--- src/rtl/aes_sub_bytes.sv ---
// Registered AES-128 SubBytes stage: the FIPS-197 forward S-box is applied to each
// of the 16 state bytes, and the result is registered with one cycle of latency.

module aes_sbox (
    input  logic [7:0] din,
    output logic [7:0] dout
);

    // Forward S-box. Row n holds the outputs for the inputs n0..nf.
    localparam logic [7:0] SBOX [256] = '{
        8'h63, 8'h7c, 8'h77, 8'h7b, 8'hf2, 8'h6b, 8'h6f, 8'hc5, 8'h30, 8'h01, 8'h67, 8'h2b, 8'hfe, 8'hd7, 8'hab, 8'h76,
        8'hca, 8'h82, 8'hc9, 8'h7d, 8'hfa, 8'h59, 8'h47, 8'hf0, 8'had, 8'hd4, 8'ha2, 8'haf, 8'h9c, 8'ha4, 8'h72, 8'hc0,
        8'hb7, 8'hfd, 8'h93, 8'h26, 8'h36, 8'h3f, 8'hf7, 8'hcc, 8'h34, 8'ha5, 8'he5, 8'hf1, 8'h71, 8'hd8, 8'h31, 8'h15,
        8'h04, 8'hc7, 8'h23, 8'hc3, 8'h18, 8'h96, 8'h05, 8'h9a, 8'h07, 8'h12, 8'h80, 8'he2, 8'heb, 8'h27, 8'hb2, 8'h75,
        8'h09, 8'h83, 8'h2c, 8'h1a, 8'h1b, 8'h6e, 8'h5a, 8'ha0, 8'h52, 8'h3b, 8'hd6, 8'hb3, 8'h29, 8'he3, 8'h2f, 8'h84,
        8'h53, 8'hd1, 8'h00, 8'hed, 8'h20, 8'hfc, 8'hb1, 8'h5b, 8'h6a, 8'hcb, 8'hbe, 8'h39, 8'h4a, 8'h4c, 8'h58, 8'hcf,
        8'hd0, 8'hef, 8'haa, 8'hfb, 8'h43, 8'h4d, 8'h33, 8'h85, 8'h45, 8'hf9, 8'h02, 8'h7f, 8'h50, 8'h3c, 8'h9f, 8'ha8,
        8'h51, 8'ha3, 8'h40, 8'h8f, 8'h92, 8'h9d, 8'h38, 8'hf5, 8'hbc, 8'hb6, 8'hda, 8'h21, 8'h10, 8'hff, 8'hf3, 8'hd2,
        8'hcd, 8'h0c, 8'h13, 8'hec, 8'h5f, 8'h97, 8'h44, 8'h17, 8'hc4, 8'ha7, 8'h7e, 8'h3d, 8'h64, 8'h5d, 8'h19, 8'h73,
        8'h60, 8'h81, 8'h4f, 8'hdc, 8'h22, 8'h2a, 8'h90, 8'h88, 8'h46, 8'hee, 8'hb8, 8'h14, 8'hde, 8'h5e, 8'h0b, 8'hdb,
        8'he0, 8'h32, 8'h3a, 8'h0a, 8'h49, 8'h06, 8'h24, 8'h5c, 8'hc2, 8'hd3, 8'hac, 8'h62, 8'h91, 8'h95, 8'he4, 8'h79,
        8'he7, 8'hc8, 8'h37, 8'h6d, 8'h8d, 8'hd5, 8'h4e, 8'ha9, 8'h6c, 8'h56, 8'hf4, 8'hea, 8'h65, 8'h7a, 8'hae, 8'h08,
        8'hba, 8'h78, 8'h25, 8'h2e, 8'h1c, 8'ha6, 8'hb4, 8'hc6, 8'he8, 8'hdd, 8'h74, 8'h1f, 8'h4b, 8'hbd, 8'h8b, 8'h8a,
        8'h70, 8'h3e, 8'hb5, 8'h66, 8'h48, 8'h03, 8'hf6, 8'h0e, 8'h61, 8'h35, 8'h57, 8'hb9, 8'h86, 8'hc1, 8'h1d, 8'h9e,
        8'he1, 8'hf8, 8'h98, 8'h11, 8'h69, 8'hd9, 8'h8e, 8'h94, 8'h9b, 8'h1e, 8'h87, 8'he9, 8'hce, 8'h55, 8'h28, 8'hdf,
        8'h8c, 8'ha1, 8'h89, 8'h0d, 8'hbf, 8'he6, 8'h42, 8'h68, 8'h41, 8'h99, 8'h2d, 8'h0f, 8'hb0, 8'h54, 8'hbb, 8'h16
    };

    assign dout = SBOX[din];

endmodule

module aes_sub_bytes (
    input  logic         CLK,
    input  logic         RST_n,
    input  logic [127:0] Data_in,
    output logic [127:0] Data_out
);

    logic [127:0] sub_state;

    // Each byte lane stays in its own position, and no lane depends on another.
    for (genvar i = 0; i < 16; i++) begin : g_lane
        aes_sbox u_sbox (
            .din  (Data_in[8*i +: 8]),
            .dout (sub_state[8*i +: 8])
        );
    end

    // NOTE: The async clear is placed in the sensitivity list so the output drops as
    // soon as RST_n falls. The register loads with <= on every edge because there is no enable.
    always_ff @(posedge CLK or negedge RST_n) begin
        if (!RST_n) begin
            Data_out <= '0;
        end else begin
            Data_out <= sub_state;
        end
    end

endmodule

--- config.mk ---
export PLATFORM = ihp-sg13g2
export DESIGN_NAME = aes_sub_bytes
export DESIGN_NICKNAME = d
export VERILOG_FILES = /design/src/rtl/aes_sub_bytes.sv
export SDC_FILE = /design/constraint.sdc
export NUM_CORES = 2
export LEC_CHECK = 0
export BUFFER_PORTS_ARGS = -buffer_cell sg13g2_buf_4
export CORE_ASPECT_RATIO = 1.5
export CORE_MARGIN = 22
export CORE_UTILIZATION = 60
export CTS_CLUSTER_DIAMETER = 100
export CTS_CLUSTER_SIZE = 4
export DETAILED_ROUTE_END_ITERATION = 8
export GPL_ROUTABILITY_DRIVEN = 0
export PLACE_DENSITY = 0.76
export SLEW_MARGIN = 25
export SYNTH_ARGS = -nofsm -noshare
export SYNTH_HDL_FRONTEND = slang
export SYNTH_HIERARCHICAL = 1
export SYNTH_SLANG_ARGS = --single-unit
--- constraint.sdc ---
create_clock -name CLK -period 1.4 [get_ports CLK]
set_input_delay 0.28 -clock CLK [delete_from_list [all_inputs] [get_ports CLK]]
set_output_delay 0.28 -clock CLK [all_outputs]
set_load 0.01 [all_outputs]
--- ihp-sg13g2_excerpts/config.mk ---
# From ihp-sg13g2/config.mk (excerpt)
# A value set with ?= is a default, which the design's own settings replace.
export DONT_USE_CELLS += \
sg13g2_lgcp_1 \
sg13g2_sighold \
sg13g2_slgcp_1 \
sg13g2_dfrbp_2
export MIN_ROUTING_LAYER    ?= Metal2
export MAX_ROUTING_LAYER    ?= Metal5
--- ihp-sg13g2_excerpts/tech.lef ---
# From ihp-sg13g2/lef/sg13g2_tech.lef (excerpt)
LAYER Metal1
  TYPE ROUTING ;
  DIRECTION HORIZONTAL ;
  PITCH 0.42 ;
  WIDTH 0.16 ;
END Metal1
LAYER Metal2
  TYPE ROUTING ;
  DIRECTION VERTICAL ;
  PITCH 0.48 ;
  WIDTH 0.20 ;
END Metal2
LAYER Metal3
  TYPE ROUTING ;
  DIRECTION HORIZONTAL ;
  PITCH 0.42 ;
  WIDTH 0.20 ;
END Metal3
LAYER Metal4
  TYPE ROUTING ;
  DIRECTION VERTICAL ;
  PITCH 0.48 ;
  WIDTH 0.20 ;
END Metal4
LAYER Metal5
  TYPE ROUTING ;
  DIRECTION HORIZONTAL ;
  PITCH 0.42 ;
  WIDTH 0.20 ;
END Metal5
# From ihp-sg13g2/lef/sg13g2_stdcell.lef (excerpt)
SITE CoreSite
  CLASS CORE ;
  SIZE 0.48 BY 3.78 ;
END CoreSite
--- ihp-sg13g2_excerpts/setRC.tcl ---
# From ihp-sg13g2/setRC.tcl (excerpt)
# Resistance in kohm and capacitance in pF, per um of wire. Final timing uses extracted values instead.
set_layer_rc -layer Metal2 -resistance 2.53519E-03 -capacitance 1.69121E-04
set_layer_rc -layer Metal3 -resistance 1.54329E-03 -capacitance 1.82832E-04
set_layer_rc -layer Metal4 -resistance 6.31424E-04 -capacitance 1.66454E-04
set_layer_rc -layer Metal5 -resistance 6.84051E-04 -capacitance 8.57431E-05
set_wire_rc -signal -resistance 2.07259E-03 -capacitance 1.73072E-04
set_wire_rc -clock -resistance 2.48603E-03 -capacitance 1.44812E-04
--- ihp-sg13g2_excerpts/cells.lib ---
/* Excerpt of the cell library that the flow read, with its values unchanged. Cells: for some kinds
   of gate, the type with the most instances after synthesis. It also covers part of the worst setup
   path after synthesis. Some of that path's arcs have their delay table, in full. The other tables
   are samples, cut to their first index points. Everything else is left out. */
/* ihp-sg13g2/lib/sg13g2_stdcell_typ_1p20V_25C.lib */
library (sg13g2_stdcell_typ_1p20V_25C) {
  delay_model : table_lookup;
  capacitive_load_unit (1,pf);
  leakage_power_unit : "1pW";
  time_unit : "1ns";
  voltage_unit : "1V";
  nom_temperature : 25;
  nom_voltage : 1.2;
  operating_conditions (sg13g2_stdcell_typ_1p20V_25C) {
    process : 1;
    temperature : 25;
    voltage : 1.2;
  }
  power_lut_template (POWER_7x7ds1) {
    variable_1 : input_transition_time;
    variable_2 : total_output_net_capacitance;
  }
  lu_table_template (TIMING_DELAY_7x7ds1) {
    variable_1 : input_net_transition;
    variable_2 : total_output_net_capacitance;
  }
  cell (sg13g2_a21oi_1) {
    area : 9.072;
    cell_leakage_power : 114.477;
    pin (Y) {
      direction : "output";
      function : "!((A1*A2)+B1)";
    }
    pin (A1) {
      direction : "input";
      capacitance : 0.00301392;
      rise_capacitance : 0.00298592;
      fall_capacitance : 0.00304192;
    }
    pin (A2) {
      direction : "input";
      capacitance : 0.00304949;
      rise_capacitance : 0.00309582;
      fall_capacitance : 0.00300316;
    }
    pin (B1) {
      direction : "input";
      capacitance : 0.00287829;
      rise_capacitance : 0.0029488;
      fall_capacitance : 0.00280779;
    }
  }
  cell (sg13g2_and2_2) {
    area : 10.8864;
    pin (X) {
      direction : "output";
      function : "(A*B)";
      timing () {
        related_pin : "B";
        timing_sense : positive_unate;
        timing_type : combinational;
        cell_fall (TIMING_DELAY_7x7ds1) {
          index_1 ("0.0186, 0.0966, 0.174, 0.3294, 0.6408, 1.263, 2.5074");
          index_2 ("0.001, 0.0468, 0.078, 0.1296, 0.216, 0.36, 0.6");
          values ( \
            "0.074497, 0.139171, 0.174708, 0.232381, 0.328443, 0.488032, 0.753832", \
            "0.114146, 0.179688, 0.215261, 0.273043, 0.369015, 0.528655, 0.794549", \
            "0.142229, 0.209803, 0.245501, 0.303353, 0.399345, 0.559058, 0.824932", \
            "0.18397, 0.255724, 0.29167, 0.349391, 0.445371, 0.605014, 0.870596", \
            "0.242549, 0.323511, 0.359714, 0.41697, 0.512888, 0.672195, 0.937362", \
            "0.315957, 0.410957, 0.44954, 0.508176, 0.602222, 0.761617, 1.02617", \
            "0.411332, 0.526276, 0.568827, 0.629233, 0.725502, 0.883789, 1.14748" \
          );
        }
      }
    }
    pin (A) {
      direction : "input";
      capacitance : 0.00253864;
      rise_capacitance : 0.00254264;
      fall_capacitance : 0.00253463;
    }
    pin (B) {
      direction : "input";
      capacitance : 0.00255322;
      rise_capacitance : 0.00261141;
      fall_capacitance : 0.00249503;
    }
  }
  cell (sg13g2_nand2_1) {
    area : 7.2576;
    cell_leakage_power : 81.2456;
    pin (Y) {
      direction : "output";
      function : "!(A*B)";
    }
    pin (A) {
      direction : "input";
      capacitance : 0.00288593;
      rise_capacitance : 0.00292764;
      fall_capacitance : 0.00284422;
    }
    pin (B) {
      direction : "input";
      capacitance : 0.00297812;
      rise_capacitance : 0.00309603;
      fall_capacitance : 0.0028602;
    }
  }
  cell (sg13g2_nand2b_1) {
    area : 9.072;
    pin (Y) {
      direction : "output";
      function : "!(!A_N*B)";
      timing () {
        related_pin : "B";
        timing_sense : negative_unate;
        timing_type : combinational;
        cell_fall (TIMING_DELAY_7x7ds1) {
          index_1 ("0.0186, 0.0966, 0.174, 0.3294, 0.6408, 1.263, 2.5074");
          index_2 ("0.001, 0.0234, 0.039, 0.0648, 0.108, 0.18, 0.3");
          values ( \
            "0.0378554, 0.132506, 0.196462, 0.302053, 0.478916, 0.773413, 1.26427", \
            "0.0611691, 0.167966, 0.232847, 0.338875, 0.515902, 0.81089, 1.30158", \
            "0.0754259, 0.198831, 0.266945, 0.37446, 0.551809, 0.846785, 1.33795", \
            "0.0940075, 0.24977, 0.326231, 0.441276, 0.622631, 0.918241, 1.40941", \
            "0.118875, 0.329258, 0.423382, 0.556032, 0.754215, 1.0608, 1.55492", \
            "0.15409, 0.447406, 0.570418, 0.737968, 0.97323, 1.31611, 1.83709", \
            "0.205912, 0.609021, 0.783527, 1.00924, 1.31097, 1.72908, 2.32408" \
          );
        }
      }
    }
    pin (A_N) {
      direction : "input";
      capacitance : 0.00224218;
      rise_capacitance : 0.0022721;
      fall_capacitance : 0.00221226;
    }
    pin (B) {
      direction : "input";
      capacitance : 0.00302537;
      rise_capacitance : 0.00314371;
      fall_capacitance : 0.00290704;
    }
  }
  cell (sg13g2_nor2_1) {
    area : 7.2576;
    cell_leakage_power : 82.9235;
    pin (Y) {
      direction : "output";
      function : "!(A+B)";
    }
    pin (A) {
      direction : "input";
      capacitance : 0.00304068;
      rise_capacitance : 0.00301218;
      fall_capacitance : 0.00306918;
    }
    pin (B) {
      direction : "input";
      capacitance : 0.00291906;
      rise_capacitance : 0.00299277;
      fall_capacitance : 0.00284534;
    }
  }
  cell (sg13g2_o21ai_1) {
    area : 9.072;
    cell_leakage_power : 126.64;
    pin (Y) {
      direction : "output";
      function : "!((A1+A2)*B1)";
      internal_power () {
        related_pin : "B1";
        rise_power (POWER_7x7ds1) {
          index_1 ("0.0186, 0.0966");
          index_2 ("0.001, 0.0234");
          values ( \
            "0.00172614, 0.00224959", \
            "0.00156982, 0.00200902" \
          );
        }
      }
    }
    pin (A1) {
      direction : "input";
      capacitance : 0.00337155;
      rise_capacitance : 0.00346418;
      fall_capacitance : 0.00327892;
    }
    pin (A2) {
      direction : "input";
      capacitance : 0.0033406;
      rise_capacitance : 0.00352754;
      fall_capacitance : 0.00315366;
    }
    pin (B1) {
      direction : "input";
      capacitance : 0.00320963;
      rise_capacitance : 0.00329962;
      fall_capacitance : 0.00311964;
    }
  }
}
; ---- Yosys cells after proc, flatten, opt, wreduce, memory -nomap -nowiden
; Memory sizes are Yosys's and may differ from the RTL's. A register that Yosys moved wholly into a read port is not among the register bits.
; Cells that the tools add are included.
[totals]
ff_bits = 0
rom_bits = 32768
in_bits = 130
output_inout_bits = 128
mem_count = 16
[mem_list]
columns = name, depth, width, rd, rd_clocked_by_memory_dff, wr, line
row1 = (no name shown), 256, 8, 1, 1, 0, 29  ; assign dout = SBOX[din];
row2 = (no name shown), 256, 8, 1, 1, 0, 29
row3 = (no name shown), 256, 8, 1, 1, 0, 29
row4 = (no name shown), 256, 8, 1, 1, 0, 29
row5 = (no name shown), 256, 8, 1, 1, 0, 29
row6 = (no name shown), 256, 8, 1, 1, 0, 29
row7 = +10 memories, n/a, n/a, n/a, n/a, n/a, n/a
[classes]
bitwise = 16
n_reduce_logical = 16
[ops]
columns = operator, count
row1 = 8-bit inverter with 9-bit output, 16
row2 = 1-bit zero test, 16

; ---- Longest topological paths before layout
[depth]
ltp_word = 1
depth_mapped = 10
ltp_nobuf = 6

; ---- Modules after synthesis
; The synthesis kept the hierarchy.
[by_module_without_submodules]
columns = module, n_inst, cells_each, area_each_um2, seq_area_each_um2
row1 = aes_sbox (g_lane[10].u_sbox ...), 15, 626, 6877.0, 0.0
row2 = aes_sbox (g_lane[0].u_sbox), 1, 639, 6566.6, 0.0
row3 = aes_sub_bytes, 1, 128, 6270.6, 6270.6

; ---- Least setup slack after synthesis
; Ideal clock, no wire load.
[synth_timing]
path_kind = input-to-reg
startpoint = in Data_in[1]
endpoint = reg Data_out[3]
arrival_time_ns = 1.117
t_required_ns = 1.262
slack_ns = 0.144
path_stages = 9
path_cell_list = buf_16 -> buf_16 -> buf_16 -> and2_2 -> a22oi_1 -> nand4_1 -> a221oi_1 -> nand2b_1 -> a221oi_1
[synth_between]
elab_chain_cells = 1
[synth_lines]
columns = item, line
row1 = "start, declared", 36  ; input logic [127:0] Data_in,
row2 = 8-bit inverter with 9-bit output (implied by the code), 29
row3 = "end, declared", 37  ; output logic [127:0] Data_out
; Every way passes these cells.

; ---- Final worst setup path
[layout_timing]
startpoint = in Data_in[12]
endpoint = reg Data_out[11]
; The elaborated chain is that of the path after synthesis.

; ---- The excerpt's cells in the synthesized netlist
[synth_cells_by_type]
columns = cell, count, area_um2
row1 = o21ai_1, 1613, 14633.1
row2 = a21oi_1, 1115, 10115.3
row3 = nand2_1, 864, 6270.6
row4 = nor2_1, 525, 3810.2
row5 = nand2b_1, 308, 2794.2
row6 = and2_2, 16, 174.2
row7 = other types (32), 5716, 78195.0
row8 = all cells, 10157, 115992.6

; ---- Worst setup path after synthesis, arc by arc
; Ideal clock, no wire load.
[synth_path_start]
path_kind = input-to-reg
input_arrival_ns = 0.2800
[synth_arcs]
columns = cell, pins, edge_in_out, input_transition_ns, fanout, load_cap_pF, cell_delay_ns, out_arrival_ns
row1 = buf_16, A to X, fall to fall, 0.0000, 7, 0.0382, 0.0609, 0.3409
row2 = buf_16, A to X, fall to fall, 0.0225, 10, 0.0467, 0.0731, 0.4140
row3 = buf_16, A to X, fall to fall, 0.0248, 10, 0.0369, 0.0725, 0.4864
row4 = and2_2, B to X, fall to fall, 0.0231, 2, 0.0059, 0.0836, 0.5701
row5 = a22oi_1, B1 to Y, fall to rise, 0.0256, 1, 0.0031, 0.0724, 0.6425
row6 = nand4_1, C to Y, rise to fall, 0.0676, 1, 0.0030, 0.1111, 0.7536
row7 = a221oi_1, B2 to Y, fall to rise, 0.0763, 2, 0.0061, 0.1746, 0.9282
row8 = nand2b_1, B to Y, rise to fall, 0.1472, 1, 0.0029, 0.0806, 1.0088
row9 = a221oi_1, B1 to Y, fall to rise, 0.0462, 1, 0.0014, 0.1086, 1.1174
[synth_path_end]
arrival_time_ns = 1.1174
t_required_ns = 1.2616
slack_ns = 0.1442

==> flow_summary.json <==
{
  "holdPathEnd": "Data_out[108]$_DFF_PN0_",
  "final_cell_mix": "buf_1, o21ai_1, a21oi_1, nand2_1, buf_2",
  "post_cts_resize_count": 0,
  "hp-start": "Data_in[111]",
  "drv_fanout": 1,
  "cts_tree": "done",
  "cts_buffers": 49,
  "io_buffers": 257,
  "final_common_cell": "buf_1",
  "syn_inst": 10157,
  "violations": "max-fanout violations, negative setup slack",
  "crit_type": "in -> reg",
  "clk_pin_slew_ns": 0.02,
  "drv_cap": 0,
  "drc": 0,
  "grt_pass1_vias": 95484,
  "cts_setup_buffers": 0,
  "grt_setup_unrepaired": "false",
  "top_register": "Data_out",
  "boundaryPins": 258,
  "synth-seq-cells": 128,
  "reg_top3": "Data_out (128)",
  "yosysWarnings": 19,
  "worstPathMaxFanout": 8,
  "vias": 108782,
  "final_hold_viol_count": 0,
  "ant_nets": 0,
  "largest_reg_flops": 128,
  "cts_num_sinks": 128,
  "num_rows": 142,
  "period_needed_ns": 1.53,
  "die_y_um": 583,
  "register_area_mm2": 0.00627,
  "worstPathArrival_ns": 1.75,
  "hp-class": "in -> reg",
  "final_net_count": 13499,
  "nFillCells": 8104,
  "endpoint_kind": "flip-flop",
  "critPathLaunchType": "input pin",
  "slew_viol_final": 0,
  "cp-startpoint": "Data_in[12]",
  "initialDrtViolationCount": 18244,
  "die-width_um": 403,
  "setup_viol": 5,
  "hold_depth": 3,
  "clock_path_buffers": 3,
  "wirelength_um": 455000,
  "grt_usage_pct": 24.0,
  "worstMarginPinSlew_ns": 0.401,
  "cts_hold_buffers": 0,
  "synth-seq-area-share_pct": 5.41,
  "multi_input_area_mm2": 0.0848,
  "antenna_found_initial": 0,
  "cp.required_ns": 1.63,
  "grt_first_pass_wirelength_um": 673000,
  "metal2_length_um": 159000,
  "status": "finished with violations",
  "dr_wl_metal4_um": 138000,
  "wl_metal3_um": 151000,
  "initial_core_util_pct": 60.3,
  "fin_cells": 13367,
  "ir_worst_vdd_mv": 16.7,
  "fin_ws_ns": -0.129,
  "grt_remaining_overflow": 0,
  "via_per_inst": 8.14,
  "drive_above_1_share_pct": 17.7,
  "powerDensity_mw_per_mm2": 218,
  "wl_per_cell_um": 34.0,
  "syn_avg_cell_area_um2": 11.4,
  "cts_max_level": 5,
  "place_inst": 13318,
  "total_power_mw": 30.7,
  "fp.dieArea_mm2": 0.235,
  "antennaDiodeCount": 0,
  "first_pass_iters": 7,
  "synth_nets": 10287,
  "post-route-period-util_pct": 109,
  "netlist_area_mm2": 0.116,
  "dp_hpwl_um": 368000,
  "tap-cell-count": 0,
  "syn_to_final_growth_pct": 21.0,
  "max_slew_margin_pct": 84.0,
  "max_freq_mhz": 654,
  "p_leak_nw": 4660,
  "synth.distinct_cells": 38,
  "cts-root-buf": "buf_16",
  "core_area_mm2": 0.192,
  "grt_max_degree": 17
}
## stage by stage
step                      TNS, ns  area [µm²]  worst slack, ns  hold slack (ns)  utilization (%)
after floorplan                 0      116000            0.144            0.377                -
after global placement     -10.65      138000           -0.250            0.506             71.8
after detailed placement   -19.70      138000           -0.411            0.506             71.8
after CTS                       0      140000           0.0495            0.149             73.0
after global routing            0      140000          0.00378           0.0712             73.0
final                      -0.350      140000           -0.129            0.232             73.0
## how the worst max path moves through the flow
stage / endpoint / slack (ns) / cells after the start
after global placement: Data_out[93]$_DFF_PN0_ / -0.25 / 9
after global routing: Data_out[51]$_DFF_PN0_ / 0.004 / 9
after CTS: Data_out[93]$_DFF_PN0_ / 0.05 / 10
after detailed placement: Data_out[93]$_DFF_PN0_ / -0.41 / 10
final: Data_out[11]$_DFF_PN0_ / -0.13 / 11
after floorplan: Data_out[3]$_DFF_PN0_ / 0.14 / 9
## cells in the mapped netlist, drive strengths merged
cell type	instances	area, µm²
mux2	68	1230
and4	47	682
and2	183	1690
nand4	116	1260
nand3	290	2630
or3	108	1370
xnor2	19	276
nor3	163	1480
nor2b	523	5430
a22oi	580	6290
a221oi	745	10800
buf	1440	24000
o21ai	1613	14600
or2	273	2480
a21o	313	3980
and3	48	610
nand2	943	7130
nor4	100	1250
inv	131	933
nor2	664	5320
nand2b	372	3720
or4	45	653
nand3b	99	1260
dfrbpq	128	6270
xor2	31	450
a21oi	1115	10100
## cells by family after synthesis
| logic type | after synthesis | synth area share [%] |
|---|---|---|
| buffers and inverters | 1571 | 21.5 |
| DFF | 128 | 5.41 |
| muxes | 68 | 1.06 |
| and+or+nand+nor | 3974 | 31.9 |
| AOI/OAI and AO/OA | 4366 | 39.5 |
| xor gates and xnor gates | 50 | 0.626 |
## power breakdown
part | switching, mW | internal [mW]
Combinational | 10.3 | 7.42
Sequential | 0.195 | 5.50
Clock | 2.19 | 5.07
Total | 12.7 | 18.0
## cell type report
class	instances	share of cell area, %
inverter	131	0.664
clock buffer	49	1.58
timing repair buffer	4601	32.9
multi-input combinational	8458	60.4
sequential	128	4.47
## critical path, stage by stage
cell and delay (ns):
buf_4 0.09, buf_4 0.13, buf_8 0.09, buf_2 0.10, nand2_1 0.10, o21ai_1 0.08
a22oi_1 0.13, o21ai_1 0.08, o21ai_1 0.15, a221oi_1 0.35, buf_2 0.16
## metal layers
layer / GRT usage [%] / up-vias / part of all wire (%)
Metal5: 0.101 / - / 1.8
Metal4: 15.8 / 2008 / 30
Metal3: 28.2 / 17158 / 33
Metal2: 56.3 / 45906 / 35
Metal1: - / 43710 / -
Power figures use the tool's default switching activity.
